===== src/rtl/doodle_pkg.sv =====
// rtl/doodle_pkg.sv - shared types and default geometry for the Doodle collision logic
package doodle_pkg;

    typedef logic [10:0] coord_t;

    localparam int NUM_PLAT_DEF = 32;
    localparam int PLAT_W_DEF   = 60;
    localparam int DOODLE_W_DEF = 40;
    localparam int DOODLE_H_DEF = 40;
    localparam int LAND_TOL_DEF = 8;

    typedef enum logic [1:0] {IDLE, SCAN, DRAIN, DONE} scan_state_t;

endpackage


===== src/rtl/platform_hit_cmp.sv =====
// rtl/platform_hit_cmp.sv - combinational landing test of the Doodle's feet against one platform top
module platform_hit_cmp
    import doodle_pkg::*;
#(
    parameter int PLAT_W   = PLAT_W_DEF,
    parameter int DOODLE_W = DOODLE_W_DEF,
    parameter int DOODLE_H = DOODLE_H_DEF,
    parameter int LAND_TOL = LAND_TOL_DEF
)(
    input  coord_t     Doodle_X,
    input  coord_t     Doodle_Y,
    input  logic       Doodle_Falling,
    input  coord_t     Plat_X,
    input  coord_t     Plat_Y,
    output logic       hit
);

    localparam logic [11:0] PW = 12'(PLAT_W);
    localparam logic [11:0] DW = 12'(DOODLE_W);
    localparam logic [11:0] DH = 12'(DOODLE_H);
    localparam logic [11:0] LT = 12'(LAND_TOL);

    // One extra bit keeps every sum below from wrapping for 11-bit coordinates.
    logic [11:0] dx, dy, px, py, feet;

    always_comb begin
        dx   = {1'b0, Doodle_X};
        dy   = {1'b0, Doodle_Y};
        px   = {1'b0, Plat_X};
        py   = {1'b0, Plat_Y};
        feet = dy + DH;
        hit  = Doodle_Falling
            && (dx + DW > px) && (dx < px + PW)
            && (feet >= py) && (feet < py + LT);
    end

endmodule


===== src/rtl/platform_collide_scan.sv =====
// rtl/platform_collide_scan.sv - per-frame platform table scan reporting the first landing hit; Land_Count under PLATFORM_LAND_COUNT_EN
module platform_collide_scan
    import doodle_pkg::*;
#(
    parameter int NUM_PLAT = NUM_PLAT_DEF,
    parameter int PLAT_W   = PLAT_W_DEF,
    parameter int DOODLE_W = DOODLE_W_DEF,
    parameter int DOODLE_H = DOODLE_H_DEF,
    parameter int LAND_TOL = LAND_TOL_DEF,
    localparam int IW      = $clog2(NUM_PLAT)
)(
    input  logic          CLK,
    input  logic          Reset_n,
    input  logic          Frame_Start,
    input  coord_t        Doodle_X,
    input  coord_t        Doodle_Y,
    input  logic          Doodle_Falling,
    output logic          Plat_Rd_En,
    output logic [IW-1:0] Plat_Rd_Idx,
    input  coord_t        Plat_X,
    input  coord_t        Plat_Y,
    output logic          Busy,
    output logic          Land_Valid,
    output logic [IW-1:0] Land_Idx,
    output coord_t        Land_Y
`ifdef PLATFORM_LAND_COUNT_EN
    ,
    output logic [15:0]   Land_Count
`endif
);

    localparam logic [IW-1:0] LAST_IDX = IW'(NUM_PLAT - 1);

    scan_state_t   state, state_nxt;
    logic [IW-1:0] scan_idx;
    logic [IW-1:0] eval_idx;
    logic          eval_pend;
    logic          hit_flag;
    logic          hit;
    coord_t        lat_x, lat_y;
    logic          lat_fall;

    platform_hit_cmp #(
        .PLAT_W   (PLAT_W),
        .DOODLE_W (DOODLE_W),
        .DOODLE_H (DOODLE_H),
        .LAND_TOL (LAND_TOL)
    ) u_hit_cmp (
        .Doodle_X       (lat_x),
        .Doodle_Y       (lat_y),
        .Doodle_Falling (lat_fall),
        .Plat_X         (Plat_X),
        .Plat_Y         (Plat_Y),
        .hit            (hit)
    );

    always_ff @(posedge CLK or negedge Reset_n) begin
        if (!Reset_n) begin
            state     <= IDLE;
            scan_idx  <= '0;
            eval_idx  <= '0;
            eval_pend <= 1'b0;
            hit_flag  <= 1'b0;
            lat_x     <= '0;
            lat_y     <= '0;
            lat_fall  <= 1'b0;
            Land_Idx  <= '0;
            Land_Y    <= '0;
        end else begin
            state     <= state_nxt;
            // Table data lags the strobe by one cycle, so evaluation tracks the previous index.
            eval_pend <= (state == SCAN);
            eval_idx  <= scan_idx;
            if (state == IDLE && Frame_Start) begin
                lat_x    <= Doodle_X;
                lat_y    <= Doodle_Y;
                lat_fall <= Doodle_Falling;
                hit_flag <= 1'b0;
                Land_Idx <= '0;
                Land_Y   <= '0;
                scan_idx <= '0;
            end else if (state == SCAN) begin
                scan_idx <= (scan_idx == LAST_IDX) ? '0 : scan_idx + 1'b1;
            end
            if (eval_pend && hit && !hit_flag) begin
                hit_flag <= 1'b1;
                Land_Idx <= eval_idx;
                Land_Y   <= Plat_Y;
            end
        end
    end

    always_comb begin
        state_nxt   = state;
        Plat_Rd_En  = 1'b0;
        Plat_Rd_Idx = '0;
        Busy        = (state != IDLE);
        Land_Valid  = 1'b0;
        case (state)
            IDLE:  if (Frame_Start) state_nxt = SCAN;
            SCAN: begin
                Plat_Rd_En  = 1'b1;
                Plat_Rd_Idx = scan_idx;
                if (scan_idx == LAST_IDX) state_nxt = DRAIN;
            end
            DRAIN: state_nxt = DONE;
            DONE: begin
                Land_Valid = hit_flag;
                state_nxt  = IDLE;
            end
            default: state_nxt = IDLE;
        endcase
    end

`ifdef PLATFORM_LAND_COUNT_EN
    always_ff @(posedge CLK or negedge Reset_n) begin
        if (!Reset_n)
            Land_Count <= '0;
        else if (Land_Valid && Land_Count != 16'hFFFF)
            Land_Count <= Land_Count + 16'd1;
    end
`endif

endmodule


===== config.mk =====
export PLATFORM = asap7
export DESIGN_NAME = platform_collide_scan
export DESIGN_NICKNAME = d
export VERILOG_FILES = /design/src/rtl/doodle_pkg.sv /design/src/rtl/platform_hit_cmp.sv /design/src/rtl/platform_collide_scan.sv
export SDC_FILE = /design/constraint.sdc
export NUM_CORES = 1
export LEC_CHECK = 0
export ABC_AREA = 1
export BUFFER_PORTS_ARGS = -buffer_cell BUFx2_ASAP7_75t_R
export CAP_MARGIN = 20
export CORE_ASPECT_RATIO = 1.75
export CORE_MARGIN = 1.2
export CORE_UTILIZATION = 58
export CORNER = BC
export CTS_CLUSTER_DIAMETER = 50
export DETAILED_ROUTE_END_ITERATION = 16
export PLACE_DENSITY = 0.91
export SLEW_MARGIN = 20
export SYNTH_ARGS = -nofsm -noshare
export SYNTH_HDL_FRONTEND = slang
export SYNTH_HIERARCHICAL = 1
export SYNTH_MINIMUM_KEEP_SIZE = 0
export SYNTH_SLANG_ARGS = --single-unit

===== constraint.sdc =====
# times in ps, capacitances in fF
create_clock -name CLK -period 390 [get_ports CLK]
set_clock_uncertainty 15 [all_clocks]
set_input_delay 39 -clock CLK [delete_from_list [all_inputs] [get_ports CLK]]
set_output_delay 39 -clock CLK [all_outputs]
set_load 5 [all_outputs]

===== asap7_excerpts/config.mk =====
# From asap7/config.mk (excerpt)
# A value set with ?= is a default, which the design's own settings replace.
export DONT_USE_CELLS          = *x1p*_ASAP7* *xp*_ASAP7*
export DONT_USE_CELLS          += SDF* ICG*
export PLACE_DENSITY ?= 0.60
export MIN_ROUTING_LAYER       ?= M2
export MIN_CLK_ROUTING_LAYER   ?= M4
export MAX_ROUTING_LAYER       ?= M7

===== asap7_excerpts/tech.lef =====
# From asap7/lef/asap7_tech_1x_201209.lef (excerpt)
LAYER M1
  TYPE ROUTING ;
  DIRECTION VERTICAL ;
  PITCH 0.036 ;
  WIDTH 0.018 ;
END M1
LAYER M2
  TYPE ROUTING ;
  DIRECTION HORIZONTAL ;
  WIDTH 0.018 ;
  PITCH 0.045 0.036 ;
END M2
LAYER M3
  TYPE ROUTING ;
  DIRECTION VERTICAL ;
  PITCH 0.036 ;
  WIDTH 0.018 ;
END M3
LAYER M4
  TYPE ROUTING ;
  DIRECTION HORIZONTAL ;
  PITCH 0.048 ;
  WIDTH 0.024 ;
END M4
LAYER M5
  TYPE ROUTING ;
  DIRECTION VERTICAL ;
  PITCH 0.048 ;
  WIDTH 0.024 ;
END M5
LAYER M6
  TYPE ROUTING ;
  DIRECTION HORIZONTAL ;
  PITCH 0.064 ;
  WIDTH 0.032 ;
END M6
LAYER M7
  TYPE ROUTING ;
  DIRECTION VERTICAL ;
  PITCH 0.064 ;
  WIDTH 0.032 ;
  TYPE ROUTING ;
  DIRECTION VERTICAL ;
END M7
# From asap7/lef/asap7sc7p5t_28_R_1x_220121a.lef (excerpt)
SITE asap7sc7p5t
  CLASS CORE ;
  SIZE 0.054 BY 0.270 ;
END asap7sc7p5t

===== asap7_excerpts/setRC.tcl =====
# From asap7/setRC.tcl (excerpt)
# kohm/um and fF/um, for estimates until the routed wires are extracted.
set_layer_rc -layer M2 -resistance 4.62311E-02 -capacitance 1.84542E-01
set_layer_rc -layer M3 -resistance 3.63251E-02 -capacitance 1.53955E-01
set_layer_rc -layer M4 -resistance 2.03083E-02 -capacitance 1.89434E-01
set_layer_rc -layer M5 -resistance 1.93005E-02 -capacitance 1.71593E-01
set_layer_rc -layer M6 -resistance 1.18619E-02 -capacitance 1.76146E-01
set_layer_rc -layer M7 -resistance 1.25311E-02 -capacitance 1.47030E-01
set_wire_rc -signal -resistance 3.23151E-02 -capacitance 1.73323E-01
set_wire_rc -clock -resistance 5.13971E-02 -capacitance 1.44549E-01

===== asap7_excerpts/cells.lib =====
/* An excerpt, not the whole library; the values are those that the flow read. It holds, for a
   selection of cell families, the type with the most total area after synthesis (run 1). It also
   covers part of the worst setup path after layout (run 1). Delay tables are given for some arcs of
   that path, cut to the rows and columns near its slews and loads. All files have the units and
   conditions of the first. Everything else is left out. */
/* asap7/lib/NLDM/asap7sc7p5t_AO_RVT_FF_nldm_211120.lib.gz */
library (asap7sc7p5t_AO_RVT_FF_nldm_211120) {
  delay_model : table_lookup;
  capacitive_load_unit (1,ff);
  leakage_power_unit : "1pW";
  time_unit : "1ps";
  voltage_unit : "1V";
  input_threshold_pct_fall : 50;
  input_threshold_pct_rise : 50;
  nom_temperature : 0;
  nom_voltage : 0.77;
  output_threshold_pct_fall : 50;
  output_threshold_pct_rise : 50;
  slew_lower_threshold_pct_fall : 10;
  slew_lower_threshold_pct_rise : 10;
  slew_upper_threshold_pct_fall : 90;
  slew_upper_threshold_pct_rise : 90;
  operating_conditions (PVT_0P77V_0C) {
    process : 1;
    temperature : 0;
    voltage : 0.77;
  }
  cell (AOI21x1_ASAP7_75t_R) {
    area : 0.11664;
    leakage_power () {
      value : 80.7926;
    }
    pin (Y) {
      direction : output;
      function : "(!A1 * !B) + (!A2 * !B)";
    }
    pin (A1) {
      direction : input;
      capacitance : 1.23979;
      rise_capacitance : 1.22328;
      fall_capacitance : 1.23979;
    }
    pin (A2) {
      direction : input;
      capacitance : 1.08977;
      rise_capacitance : 1.08884;
      fall_capacitance : 1.08977;
    }
    pin (B) {
      direction : input;
      capacitance : 1.24162;
      rise_capacitance : 1.24162;
      fall_capacitance : 1.23913;
    }
  }
}
/* asap7/lib/NLDM/asap7sc7p5t_OA_RVT_FF_nldm_211120.lib.gz */
library (asap7sc7p5t_OA_RVT_FF_nldm_211120) {
  lu_table_template (delay_template_7x7_x1) {
    variable_1 : input_net_transition;
    variable_2 : total_output_net_capacitance;
  }
  cell (OAI21x1_ASAP7_75t_R) {
    area : 0.11664;
    leakage_power () {
      value : 91.5746;
    }
    pin (Y) {
      direction : output;
      function : "(!A1 * !A2) + (!B)";
      timing () {
        related_pin : "A2";
        timing_sense : negative_unate;
        timing_type : combinational;
        cell_fall (delay_template_7x7_x1) {
          index_1 ("5, 10, 20, 40");
          index_2 ("0.72, 1.44, 2.88");
          values ( \
            "6.1407, 7.62529, 10.5357", \
            "7.03989, 8.62288, 11.5487", \
            "8.36556, 10.1542, 13.3661", \
            "10.1684, 12.3779, 16.1787" \
          );
        }
      }
    }
    pin (A1) {
      direction : input;
      capacitance : 1.23921;
      rise_capacitance : 1.23921;
      fall_capacitance : 1.22492;
    }
    pin (A2) {
      direction : input;
      capacitance : 1.07892;
      rise_capacitance : 1.07761;
      fall_capacitance : 1.07892;
    }
    pin (B) {
      direction : input;
      capacitance : 1.37889;
      rise_capacitance : 1.37827;
      fall_capacitance : 1.37889;
    }
  }
}
/* asap7/lib/NLDM/asap7sc7p5t_SIMPLE_RVT_FF_nldm_211120.lib.gz */
library (asap7sc7p5t_SIMPLE_RVT_FF_nldm_250407) {
  lu_table_template (delay_template_7x7) {
    variable_1 : input_net_transition;
    variable_2 : total_output_net_capacitance;
  }
  cell (NAND3x1_ASAP7_75t_R) {
    area : 0.16038;
    pin (Y) {
      direction : output;
      function : "(!A) + (!B) + (!C)";
      timing () {
        related_pin : "C";
        timing_sense : negative_unate;
        timing_type : combinational;
        cell_rise (delay_template_7x7) {
          index_1 ("10, 20, 40");
          index_2 ("0.72, 1.44, 2.88, 5.76, 11.52, 23.04");
          values ( \
            "12.5021, 14.5585, 18.5541, 26.3416, 41.675, 72.1383", \
            "15.8824, 17.9823, 21.9882, 29.7872, 45.1398, 75.6338", \
            "21.3146, 23.981, 28.7165, 36.8085, 52.1741, 82.6925" \
          );
        }
      }
    }
    pin (A) {
      direction : input;
      capacitance : 1.42068;
      rise_capacitance : 1.41627;
      fall_capacitance : 1.42068;
    }
    pin (B) {
      direction : input;
      capacitance : 1.38196;
      rise_capacitance : 1.38196;
      fall_capacitance : 1.33708;
    }
    pin (C) {
      direction : input;
      capacitance : 1.33341;
      rise_capacitance : 1.33341;
      fall_capacitance : 1.28371;
    }
  }
  cell (NOR2x1_ASAP7_75t_R) {
    area : 0.08748;
    cell_leakage_power : 45.8729;
    leakage_power () {
      value : 45.8729;
    }
    pin (Y) {
      direction : output;
      function : "(!A * !B)";
    }
    pin (A) {
      direction : input;
      capacitance : 1.08944;
      rise_capacitance : 1.05275;
      fall_capacitance : 1.08944;
    }
    pin (B) {
      direction : input;
      capacitance : 1.10419;
      rise_capacitance : 1.10419;
      fall_capacitance : 1.10223;
    }
  }
  cell (XOR2x2_ASAP7_75t_R) {
    area : 0.16038;
    pin (Y) {
      direction : output;
      function : "(A * !B) + (!A * B)";
      timing () {
        related_pin : "A";
        timing_sense : non_unate;
        timing_type : combinational;
        cell_rise (delay_template_7x7) {
          index_1 ("20, 40, 80");
          index_2 ("2.88, 5.76, 11.52");
          values ( \
            "30.1879, 34.6614, 42.7134", \
            "34.001, 38.463, 46.5056", \
            "39.6316, 44.0942, 52.1406" \
          );
        }
      }
    }
    pin (A) {
      direction : input;
      capacitance : 0.995826;
      rise_capacitance : 0.918719;
      fall_capacitance : 0.995826;
    }
    pin (B) {
      direction : input;
      capacitance : 1.08174;
      rise_capacitance : 1.08174;
      fall_capacitance : 1.0752;
    }
  }
}
/* asap7/lib/NLDM/asap7sc7p5t_SEQ_RVT_FF_nldm_220123.lib */
library (asap7sc7p5t_SEQ_RVT_FF_nldm_220123) {
  lu_table_template (delay_template_7x7) {
    variable_1 : input_net_transition;
    variable_2 : total_output_net_capacitance;
  }
  cell (DFFASRHQNx1_ASAP7_75t_R) {
    area : 0.37908;
    leakage_power () {
      value : 190.671;
    }
    pin (QN) {
      direction : output;
      function : "IQN";
      timing () {
        related_pin : "CLK";
        timing_sense : non_unate;
        timing_type : rising_edge;
        cell_rise (delay_template_7x7) {
          index_1 ("10, 20, 40");
          index_2 ("0.72, 1.44, 2.88, 5.76");
          values ( \
            "38.459, 42.001, 47.8334, 57.5094", \
            "41.1668, 44.7092, 50.5411, 60.2201", \
            "45.1073, 48.6359, 54.4694, 64.1477" \
          );
        }
      }
    }
    pin (CLK) {
      direction : input;
      capacitance : 0.503152;
      rise_capacitance : 0.503152;
      fall_capacitance : 0.502958;
    }
    pin (D) {
      direction : input;
      capacitance : 0.623429;
      rise_capacitance : 0.623429;
      fall_capacitance : 0.620511;
    }
    pin (RESETN) {
      direction : input;
      capacitance : 0.802909;
      rise_capacitance : 0.802909;
      fall_capacitance : 0.800303;
    }
    pin (SETN) {
      direction : input;
      capacitance : 1.16446;
      rise_capacitance : 1.16211;
      fall_capacitance : 1.16446;
    }
    ff (IQN,IQNN) {
      clear : "!SETN";
      clocked_on : "CLK";
      next_state : "!D";
      preset : "!RESETN";
    }
  }
}

---- Cells and area after synthesis (run 1), for the excerpt's cell types ----
cells by type
  cell type         count  area of all instances (um^2)
  DFFASRHQNx1       53     20.091
  AOI21x1           52     6.065
  OAI21x1           48     5.599
  NOR2x1            57     4.986
  XOR2x2            28     4.491
  NAND3x1           11     1.764
  other types (29)  227    18.939
  all cells         476    61.936

---- Slew, load and delay along the final worst setup path (run 1) ----
With extracted wires. A load is pins plus wire; the timer also models wire resistance, so a delay can differ from the table's value at that load.
start of the path
  path kind ............................... reg-to-reg
  clock arrival at the launching flip-flop .. 42.6 ps
arcs
  cell type    pins       edge in and out  input wire delay (ps)  slew at the input (ps)  fanout  load capacitance (fF)  cell delay (ps)
  DFFASRHQNx1  CLK -> QN  rise -> rise     0.0                    20.3                    2       2.00                   47.0
  INVx1        A -> Y     rise -> fall     0.0                    22.1                    7       6.81                   24.1
  AOI21x1      A2 -> Y    fall -> rise     0.4                    38.3                    4       5.13                   26.4
  NOR2x1       B -> Y     rise -> fall     0.1                    38.8                    3       3.67                   21.9
  XOR2x2       A -> Y     fall -> rise     0.3                    27.8                    4       6.13                   36.2
  XOR2x1       A -> Y     rise -> rise     1.0                    23.8                    1       1.58                   19.7
  NOR2x1       B -> Y     rise -> fall     0.2                    18.0                    1       1.39                   10.7
  NAND3x1      C -> Y     fall -> rise     0.1                    11.9                    1       1.27                   14.7
  OAI21x1      A2 -> Y    rise -> fall     0.2                    17.8                    1       2.22                   11.5
  NAND2x2      A -> Y     fall -> rise     0.2                    16.2                    1       2.72                   13.1
  NOR3x2       C -> Y     rise -> fall     0.3                    14.9                    1       1.64                   12.8
  NAND3x1      C -> Y     fall -> rise     0.3                    14.2                    7       7.19                   31.1
  INVx2        A -> Y     rise -> fall     0.7                    54.1                    12      14.43                  32.4
  NAND2x1      B -> Y     fall -> rise     3.1                    49.7                    1       1.43                   18.4
  OAI21x1      B -> Y     rise -> fall     0.1                    20.8                    1       0.87                   10.2
end of the path
  arrival ................................. 380.0 ps
  data required time ...................... 412.2 ps
  path slack .............................. 32.1 ps

==> impl_metrics.env, run 1 <==
export IMPL_cts_max_level=2
export IMPL_drt_first_iter_violations=73
export IMPL_grt_pass1_vias=4411
export IMPL_cp_start_kind="flip-flop"
export IMPL_yosysUniqueCellTypes=35
export IMPL_start_util=0.594
export IMPL_layout_drive_gt1_share=0.290
export IMPL_n_antenna_cell=0
export IMPL_place_inst=689
export IMPL_die_w_um=10.2
export IMPL_reg2reg_depth=14
export IMPL_r2r_setup_slack_ps=32
export IMPL_areaGrowthSynthToFinish_pct=18.9
export IMPL_nets=672
export IMPL_startpoint="lat_y[3]"
export IMPL_dpl_worst_slack_ps=17.2
export IMPL_n_fill_cell=511
export IMPL_maxCapViolations=0
export IMPL_crit_path_max_fanout=12
export IMPL_cts_tree="built"
export IMPL_peakVddDrop_v=0.00489
export IMPL_worstHoldPathType="input port to flip-flop"
export IMPL_layout_common_cells="BUFx2 (100), INVx1 (89), NOR2x1 (57)"
export IMPL_worstSetupPathType="flip-flop to flip-flop"
export IMPL_ys_ff_latch=53
export IMPL_drtPass1Iterations=4
export IMPL_powerDensity_mw_per_mm2=20300
export IMPL_seq_area_sq_um=20.1
export IMPL_syn_avg_cell_area_sq_um=0.130
export IMPL_synthCells=476
export IMPL_setup_ws_ps=32.1
export IMPL_seq_area_frac_synth=0.324
export IMPL_r2r_start="lat_y[3]"
export IMPL_clock_latency_ps=44
export IMPL_multi_input_area_sq_um=36.2
export IMPL_finalSetupTns_ps=0
export IMPL_worst_pin_slew_ps=179
export IMPL_fp_row_count=50
export IMPL_vias=4273
export IMPL_numPortBuffers=71
export IMPL_cts_num_sinks=53
export IMPL_post_route_min_period_ps=358
export IMPL_final_cells=724
export IMPL_die_y_um=16.1
export IMPL_final_common_cell="BUFx2"
export IMPL_yosysWarnings=33
export IMPL_slew_violations=0
export IMPL_ant_nets=0
export IMPL_syn_area_sq_um=61.9
export IMPL_required_ps=412
export IMPL_grt_ovfl_total=0
export IMPL_core_region_area_sq_um=104
export IMPL_clock_root_buffer="BUFx4"
export IMPL_grt_pass1_wl_um=1910
export IMPL_outcome="finished clean"
export IMPL_wl_per_cell_um=1.57
export IMPL_dp_hpwl_um=960
export IMPL_remaining_drc_errors=0
export IMPL_grtUsageTotal=0.0885
export IMPL_max_slew_margin=0.440
export IMPL_p_leak_nw=37.4
export IMPL_cts_buffer_depth=2
export IMPL_finalSetupViolations=0
export IMPL_path_clk_slew_ps=21
export IMPL_final_hold_violation_count=0
export IMPL_worstPathArrival_ps=380
export IMPL_die_area_sq_um=164
export IMPL_avgViaCountPerCell=5.90
export IMPL_endpoint="Land_Y[0]"
export IMPL_io_pins=72
export IMPL_grt_setup_unrepaired="false"
export IMPL_end_kind="flip-flop"
export IMPL_cts_buffers=5
export IMPL_regToRegEndpoint="Land_Y[0]"
export IMPL_period_share=0.918
export IMPL_fmax_mhz=2790
export IMPL_grt_max_degree=54
export IMPL_postRouteWirelength_um=1140
export IMPL_place_congestion=0.615
metal layers:
metal / up-vias / GRT usage / wire length (um)
M2: 2290 / 0.154 / 317
M6: 0 / 0 / 0
M7: - / 0 / 0
M3: 207 / 0.214 / 676
M4: 57 / 0.0216 / 80
M1: 1719 / - / -
M5: 0 / 0.0329 / 62
worst max-delay path, stage by stage, from the launching register on:
cell and delay (ps):
DFFASRHQNx1 47, INVx1 24, AOI21x1 26, NOR2x1 22, XOR2x2 36, XOR2x1 20, NOR2x1 11, NAND3x1 15
OAI21x1 11, NAND2x2 13, NOR3x2 13, NAND3x1 31, INVx2 32, NAND2x1 18, OAI21x1 10
flip-flops by register name (all words and copies together), names as in the netlist:
signal and cells:
eval_idx 5, scan_idx 5, eval_pend 1, state 2, Land_Y 11, hit_flag 1
lat_x 11, Land_Idx 5, lat_y 11, lat_fall 1
repair_timing:
action                                  CTS  global route
hold buffers                             27             1
setup buffers                             0             0
endpoints found under the setup margin    0            10
hold endpoints to repair                 27             1
resized for setup                         0             1
layout make-up:
type	count	share of cell area
Clock buffer	7	0.0103
Tie cell	53	0.0315
Sequential cell	53	0.273
Timing Repair Buffer	100	0.0991
Multi-Input combinational cell	318	0.491
Inverter	93	0.0560
Tap cell	100	0.0396
synthesized netlist by cell type (all sizes together):
| master | number | area, sq um |
|---|---|---|
| AOI21 | 52 | 6.07 |
| NOR2 | 59 | 5.28 |
| NAND3 | 12 | 2.06 |
| AND2 | 12 | 1.11 |
| OR4 | 1 | 0.102 |
| INV | 93 | 4.11 |
| AO22 | 1 | 0.131 |
| MAJ | 5 | 0.656 |
| OA21 | 1 | 0.102 |
| BUF | 11 | 1.53 |
| AO21 | 8 | 0.700 |
| XNOR2 | 4 | 0.642 |
| DFFASRHQN | 53 | 20.1 |
| OAI22 | 1 | 0.146 |
| OAI21 | 48 | 5.60 |
| OA22 | 1 | 0.146 |
| AO32 | 1 | 0.117 |
| AND3 | 7 | 0.612 |
| AOI211 | 1 | 0.175 |
| NOR3 | 7 | 1.39 |
| XOR2 | 29 | 4.67 |
| TIEHI | 1 | 0.0437 |
| AOI22 | 3 | 0.437 |
| OR2 | 8 | 0.700 |
| NAND2 | 57 | 5.34 |
logic make-up after synthesis:
kind of cell,count (synthesis),synth area share
AOI/OAI and AO/OA,117,0.220
xor gates and xnor gates,33,0.0857
adders and majority gates,5,0.0106
buffers and inverters,104,0.0911
DFF,53,0.324
other,1,0.000706
and+or+nand+nor,163,0.268
per-stage QoR:
step,hold slack [ps],area [sq um],power (mW),util
after global routing,1.05,73.7,1.55,0.707
after global placement,22.8,70.9,1.37,0.680
final,1.10,73.7,1.50,0.707
after detailed placement,23.0,70.9,1.39,0.680
after CTS,0.273,73.6,1.50,0.706
after floorplan,7.10,64.2,1.28,-
power by group:
part	internal, mW	switching [mW]
clock network	0.0458	0.0591
registers	0.312	0.0811
logic	0.399	0.601
total	0.757	0.741
worst min path at each step:
stage                      startpoint           to  slack [ps]  cells past startpoint
after CTS                   Plat_Y[9]    Land_Y[9]         0.3                      3
after global routing       Plat_Y[10]   Land_Y[10]           1                      3
after detailed placement  Land_Idx[1]  Land_Idx[1]          23                      1
after global placement    Land_Idx[1]  Land_Idx[1]          23                      1
final                       Plat_Y[6]    Land_Y[6]           1                      3
after floorplan               Reset_n  Land_Idx[0]           7                      0
Power figures use the tool's default switching activity.
==> run 2: changes to the inputs <==
Settings changed: CELL_PAD_IN_SITES_DETAIL_PLACEMENT set to 0, CELL_PAD_IN_SITES_GLOBAL_PLACEMENT set to 1, CORE_UTILIZATION 58 to 46, PLACE_DENSITY 0.91 to 0.89.
==> impl_metrics.env, run 2 (synthesis results as in run 1) <==
export IMPL_cp_start_kind="flip-flop"
export IMPL_postRouteWirelength_um=1090
export IMPL_layout_drive_gt1_share=0.291
export IMPL_die_area_sq_um=198
export IMPL_worstPathArrival_ps=381
export IMPL_final_hold_violation_count=0
export IMPL_r2r_setup_slack_ps=33
export IMPL_cts_buffers=5
export IMPL_reg2reg_depth=14
export IMPL_grt_setup_unrepaired="false"
export IMPL_place_inst=701
export IMPL_numPortBuffers=71
export IMPL_cts_setup_buffers=0
export IMPL_dp_hpwl_um=935
export IMPL_worstSetupPathType="flip-flop to flip-flop"
export IMPL_n_antenna_cell=0
export IMPL_final_cells=737
export IMPL_p_leak_nw=37.8
export IMPL_ant_nets=0
export IMPL_required_ps=414
export IMPL_cts_num_sinks=53
export IMPL_worstHoldPathType="input port to flip-flop"
export IMPL_fp_row_count=56
export IMPL_r2r_start="lat_y[3]"
export IMPL_endpoint="Land_Y[4]"
export IMPL_slew_violations=0
export IMPL_startpoint="lat_y[3]"
export IMPL_post_route_min_period_ps=357
export IMPL_regToRegEndpoint="Land_Y[4]"
export IMPL_powerDensity_mw_per_mm2=20300
export IMPL_grt_use_m3=0.172
export IMPL_fin_area_sq_um=74.4
export IMPL_gr_max_usage_layer="M3"
export IMPL_start_util=0.471
export IMPL_nets=672
export IMPL_finalSetupTns_ps=0
export IMPL_end_kind="flip-flop"
export IMPL_maxCapViolations=0
export IMPL_avgViaCountPerCell=5.67
export IMPL_die_y_um=17.7
export IMPL_gr_usage_m2=0.128
export IMPL_wl_per_cell_um=1.48
export IMPL_areaGrowthSynthToFinish_pct=20.1
export IMPL_vias=4181
export IMPL_finalSetupViolations=0
export IMPL_dpl_instance_area_sq_um=71.3
export IMPL_use_m4=0.0157
export IMPL_cts_tree="built"
export IMPL_layout_common_cells="BUFx2 (100), INVx1 (89), NOR2x1 (57)"
export IMPL_max_slew_margin=0.461
export IMPL_cts_max_level=2
export IMPL_grt_max_degree=54
export IMPL_grt_pass1_wl_um=1870
export IMPL_period_share=0.915
export IMPL_drt_first_iter_violations=49
export IMPL_grt_ovfl_total=0
export IMPL_final_common_cell="BUFx2"
export IMPL_io_pins=72
export IMPL_grtUsageTotal=0.0707
export IMPL_fmax_mhz=2800
export IMPL_cts_buffer_depth=2
export IMPL_totalPowerFinal_mw=1.51
export IMPL_die_w_um=11.2
export IMPL_n_fill_cell=723
export IMPL_outcome="finished clean"
export IMPL_crit_path_max_fanout=12
export IMPL_finalHoldWorstSlack_ps=2.40
export IMPL_remaining_drc_errors=0
export IMPL_place_congestion=0.548
export IMPL_largest_registers="Land_Y: 11 flops, lat_x: 11 flops, lat_y: 11 flops"
export IMPL_grt_pass1_vias=4251
export IMPL_clock_root_buffer="BUFx4"
export IMPL_clock_latency_ps=43
export IMPL_peakVddDrop_v=0.00431
export IMPL_drtPass1Iterations=4
export IMPL_worst_pin_slew_ps=173
export IMPL_path_clk_slew_ps=20
export IMPL_core_region_area_sq_um=131
## run 2: repair_timing
action / in CTS / in global routing
endpoints found under the hold margin: 28 / 0
resized for setup: 0 / 1
hold buffers: 28 / 0
endpoints found under the setup margin: 0 / 11
## run 2: critical path, stage by stage (launching register included)
cell and delay, ps:
DFFASRHQNx1 47, INVx1 24, AOI21x1 26, NOR2x1 21, XOR2x2 36, XOR2x1 19, NOR2x1 11, NAND3x1 14
OAI21x1 11, NAND2x2 13, NOR3x2 13, NAND3x1 31, INVx2 32, NAND2x1 21, OAI21x1 11
## run 2: power breakdown
part	leakage [nW]	switching [mW]	total [mW]	internal [mW]
Combinational	31.0	0.593	0.993	0.399
Sequential	5.97	0.0785	0.391	0.312
Clock	0.881	0.0608	0.129	0.0686
Total	37.8	0.733	1.51	0.780
## run 2: worst min path at each step
stage / startpoint / end / slack [ps] / depth (start not counted)
finish: Plat_Y[10] / Land_Y[10] / 2 / 3
global route: Plat_Y[5] / Land_Y[5] / 0.5 / 3
CTS: Plat_Y[10] / Land_Y[10] / 1 / 3
detailed placement: Land_Idx[3] / Land_Idx[3] / 23 / 1
global placement: Land_Idx[0] / Land_Idx[0] / 23 / 1
floorplan: Reset_n / Land_Idx[0] / 7 / 0
## run 2: area by class of cell
type | count | area, sq um | share of cell area
Multi-Input combinational cell | 318 | 36.2 | 0.486
Timing Repair Buffer | 100 | 7.36 | 0.0990
Tie cell | 53 | 2.32 | 0.0312
Clock buffer | 8 | 1.05 | 0.0141
Tap cell | 112 | 3.27 | 0.0439
Inverter | 93 | 4.13 | 0.0555
Sequential cell | 53 | 20.1 | 0.270
## run 2: layer usage
layer / vias to the layer above / wire length, um
M1: 1719 / -
M2: 2266 / 345
M3: 149 / 641
M4: 47 / 56
M5: 0 / 46
M6: 0 / 0
M7: - / 0
## run 2: metrics by stage
stage               worst slack [ps]  utilization
floorplan                       58.7            -
global placement                26.5        0.542
detailed placement              16.1        0.542
CTS                             14.0        0.566
global route                    18.4        0.566
finish                          33.3        0.566
==> run 3: changes to the inputs <==
Settings changed: CORE_UTILIZATION 46 to 47, PLACE_DENSITY 0.89 to 0.9, SYNTH_HIERARCHICAL 1 to unset, SYNTH_MINIMUM_KEEP_SIZE 0 to unset.
==> impl_metrics.env, run 3 <==
export IMPL_end_kind="flip-flop"
export IMPL_largest_registers="Land_Y: 11 flops, lat_x: 11 flops, lat_y: 11 flops"
export IMPL_yosysWarnings=1
export IMPL_syn_avg_cell_area_sq_um=0.126
export IMPL_powerDensity_mw_per_mm2=19500
export IMPL_period_share=0.837
export IMPL_avgViaCountPerCell=5.96
export IMPL_clock_latency_ps=45
export IMPL_worst_pin_slew_ps=193
export IMPL_cpMostUsedCell="OAI21x1"
export IMPL_place_congestion=0.553
export IMPL_syn_area_sq_um=70.3
export IMPL_cts_resized=0
export IMPL_remaining_drc_errors=0
export IMPL_nets=745
export IMPL_worstSetupPathType="flip-flop to flip-flop"
export IMPL_grt_pass1_wl_um=2130
export IMPL_slowest_stage="DFFASRHQNx1"
export IMPL_start_util=0.481
export IMPL_io_pins=72
export IMPL_final_core_util=0.561
export IMPL_cts_num_sinks=53
export IMPL_die_w_um=11.6
export IMPL_grt_setup_unrepaired="false"
export IMPL_yosys_area_top_type="DFFASRHQNx1"
export IMPL_outcome="finished clean"
export IMPL_layout_drive_gt1_share=0.265
export IMPL_cts_buffers=5
export IMPL_slew_violations=0
export IMPL_maxCapViolations=0
export IMPL_totalPowerFinal_mw=1.60
export IMPL_yosysTopAreaCellShare=0.286
export IMPL_required_ps=406
export IMPL_synthTopCellsByCount="INVx1 (92), NOR2x1 (64), OAI21x1 (59)"
export IMPL_layout_common_cells="BUFx2 (105), INVx1 (92), NOR2x1 (64)"
export IMPL_cp_start_kind="flip-flop"
export IMPL_synth_area_leaders="DFFASRHQNx1 (29%), OAI21x1 (9.8%), NOR2x1 (8.0%), NAND2x1 (7.2%), NAND3x1 (7.1%)"
export IMPL_finalSetupTns_ps=0
export IMPL_areaGrowthSynthToFinish_pct=16.7
export IMPL_fmax_mhz=3060
export IMPL_setup_ws_ps=63.6
export IMPL_numPortBuffers=71
export IMPL_critical_path_top_delay_family="simple AND/OR/NAND/NOR gates"
export IMPL_wl_per_cell_um=1.57
export IMPL_cts_buffer_depth=2
export IMPL_ant_nets=0
export IMPL_die_y_um=18.6
export IMPL_grt_max_degree=54
export IMPL_finalHoldWorstSlack_ps=1.35
export IMPL_path_clk_slew_ps=22
export IMPL_worstHoldPathType="input port to flip-flop"
export IMPL_cts_setup_buffers=0
export IMPL_synth_flop_cell="DFFASRHQNx1"
export IMPL_drt_first_iter_violations=40
export IMPL_cts_max_level=2
export IMPL_n_antenna_cell=0
export IMPL_post_route_min_period_ps=326
export IMPL_p_leak_nw=41.4
export IMPL_final_cells=816
export IMPL_max_slew_margin=0.396
export IMPL_final_hold_violation_count=0
export IMPL_synthCells=558
export IMPL_final_common_cell="BUFx2"
export IMPL_critical_path_buf_inv_count=0
export IMPL_fin_area_sq_um=82.1
export IMPL_ys_ff_latch=53
export IMPL_peakVddDrop_v=0.00446
export IMPL_cts_tree="built"
export IMPL_dpl_worst_slack_ps=69.2
export IMPL_worstPathArrival_ps=342
export IMPL_cts_hold_buf=26
export IMPL_dpl_instance_area_sq_um=78.9
export IMPL_grtUsageTotal=0.0741
export IMPL_drtPass1Iterations=3
export IMPL_crit_path_max_incr_delay_ps=68
export IMPL_die_area_sq_um=216
export IMPL_synth_most_common_cell="INVx1"
export IMPL_grt_pass1_vias=4905
export IMPL_finalSetupViolations=0
export IMPL_core_region_area_sq_um=146
export IMPL_crit_path_max_fanout=16
export IMPL_fp_row_count=59
export IMPL_dp_hpwl_um=1080
export IMPL_grt_ovfl_total=0
export IMPL_cp_cell_sequence="OAI21x1 -> NAND3x2 -> NOR2x2 -> XOR2x1 -> NAND2x2 -> OAI21x1 -> OAI21x1 -> AOI21x1 -> NOR2x2 -> NAND3x1 -> OAI21x1"
export IMPL_vias=4867
export IMPL_clock_root_buffer="BUFx4"
export IMPL_postRouteWirelength_um=1280
export IMPL_place_inst=775
export IMPL_yosysUniqueCellTypes=34
export IMPL_seq_area_frac_synth=0.286
export IMPL_ys_async_sr_fraction=1.00
[run 3: cell families (layout without fill, tap and decap cells)]
kind of cell	after synthesis	after routing	synth area share
xor+xnor	31	31	0.0718
buf+inv	127	215	0.101
flops	53	53	0.286
other cells	1	53	0.000622
fa+ha+maj	8	8	0.0149
compound gates	143	143	0.224
simple gates	195	195	0.302
[run 3: layer usage]
layer  global-route usage  wire [um]
M3                  0.189        782
M2                  0.125        387
M4                 0.0129         51
M6                      0          0
M5                 0.0256         62
M7                      0          0
[run 3: worst paths after layout]
path / from / end / slack [ps] / cells after the start
setup / recovery: lat_x[4] / Land_Y[9] / 64 / 11
hold / removal: Doodle_Y[2] / lat_y[2] / 1 / 3
setup reg to reg: lat_x[4] / Land_Y[9] / 64 / 11
hold reg to reg: scan_idx[3] / eval_idx[3] / 22 / 1
max in group asynchronous: Reset_n / lat_x[8] / 306 / 1
min in group asynchronous: Reset_n / lat_x[0] / 6 / 1
[run 3: layout make-up]
cell class	instances	area, sq um
fillers	847	64.2
clock inverters	2	0.175
inverters	100	4.52
multi-input cells	377	43.1
repair buffers	107	7.84
tie cells	53	2.32
clock buffers	6	0.583
well taps	118	3.44
flip-flops and latches	53	20.1
[run 3: power breakdown]
| part | switching [mW] | internal (mW) | leakage (nW) |
|---|---|---|---|
| clock network | 0.0682 | 0.0379 | 0.554 |
| logic | 0.663 | 0.424 | 35.0 |
| registers | 0.106 | 0.302 | 5.79 |
[run 3: tightest hold or removal path, cell delays in order]
cell	delay, ps
BUFx2	11
BUFx2	12
AO21x1	14
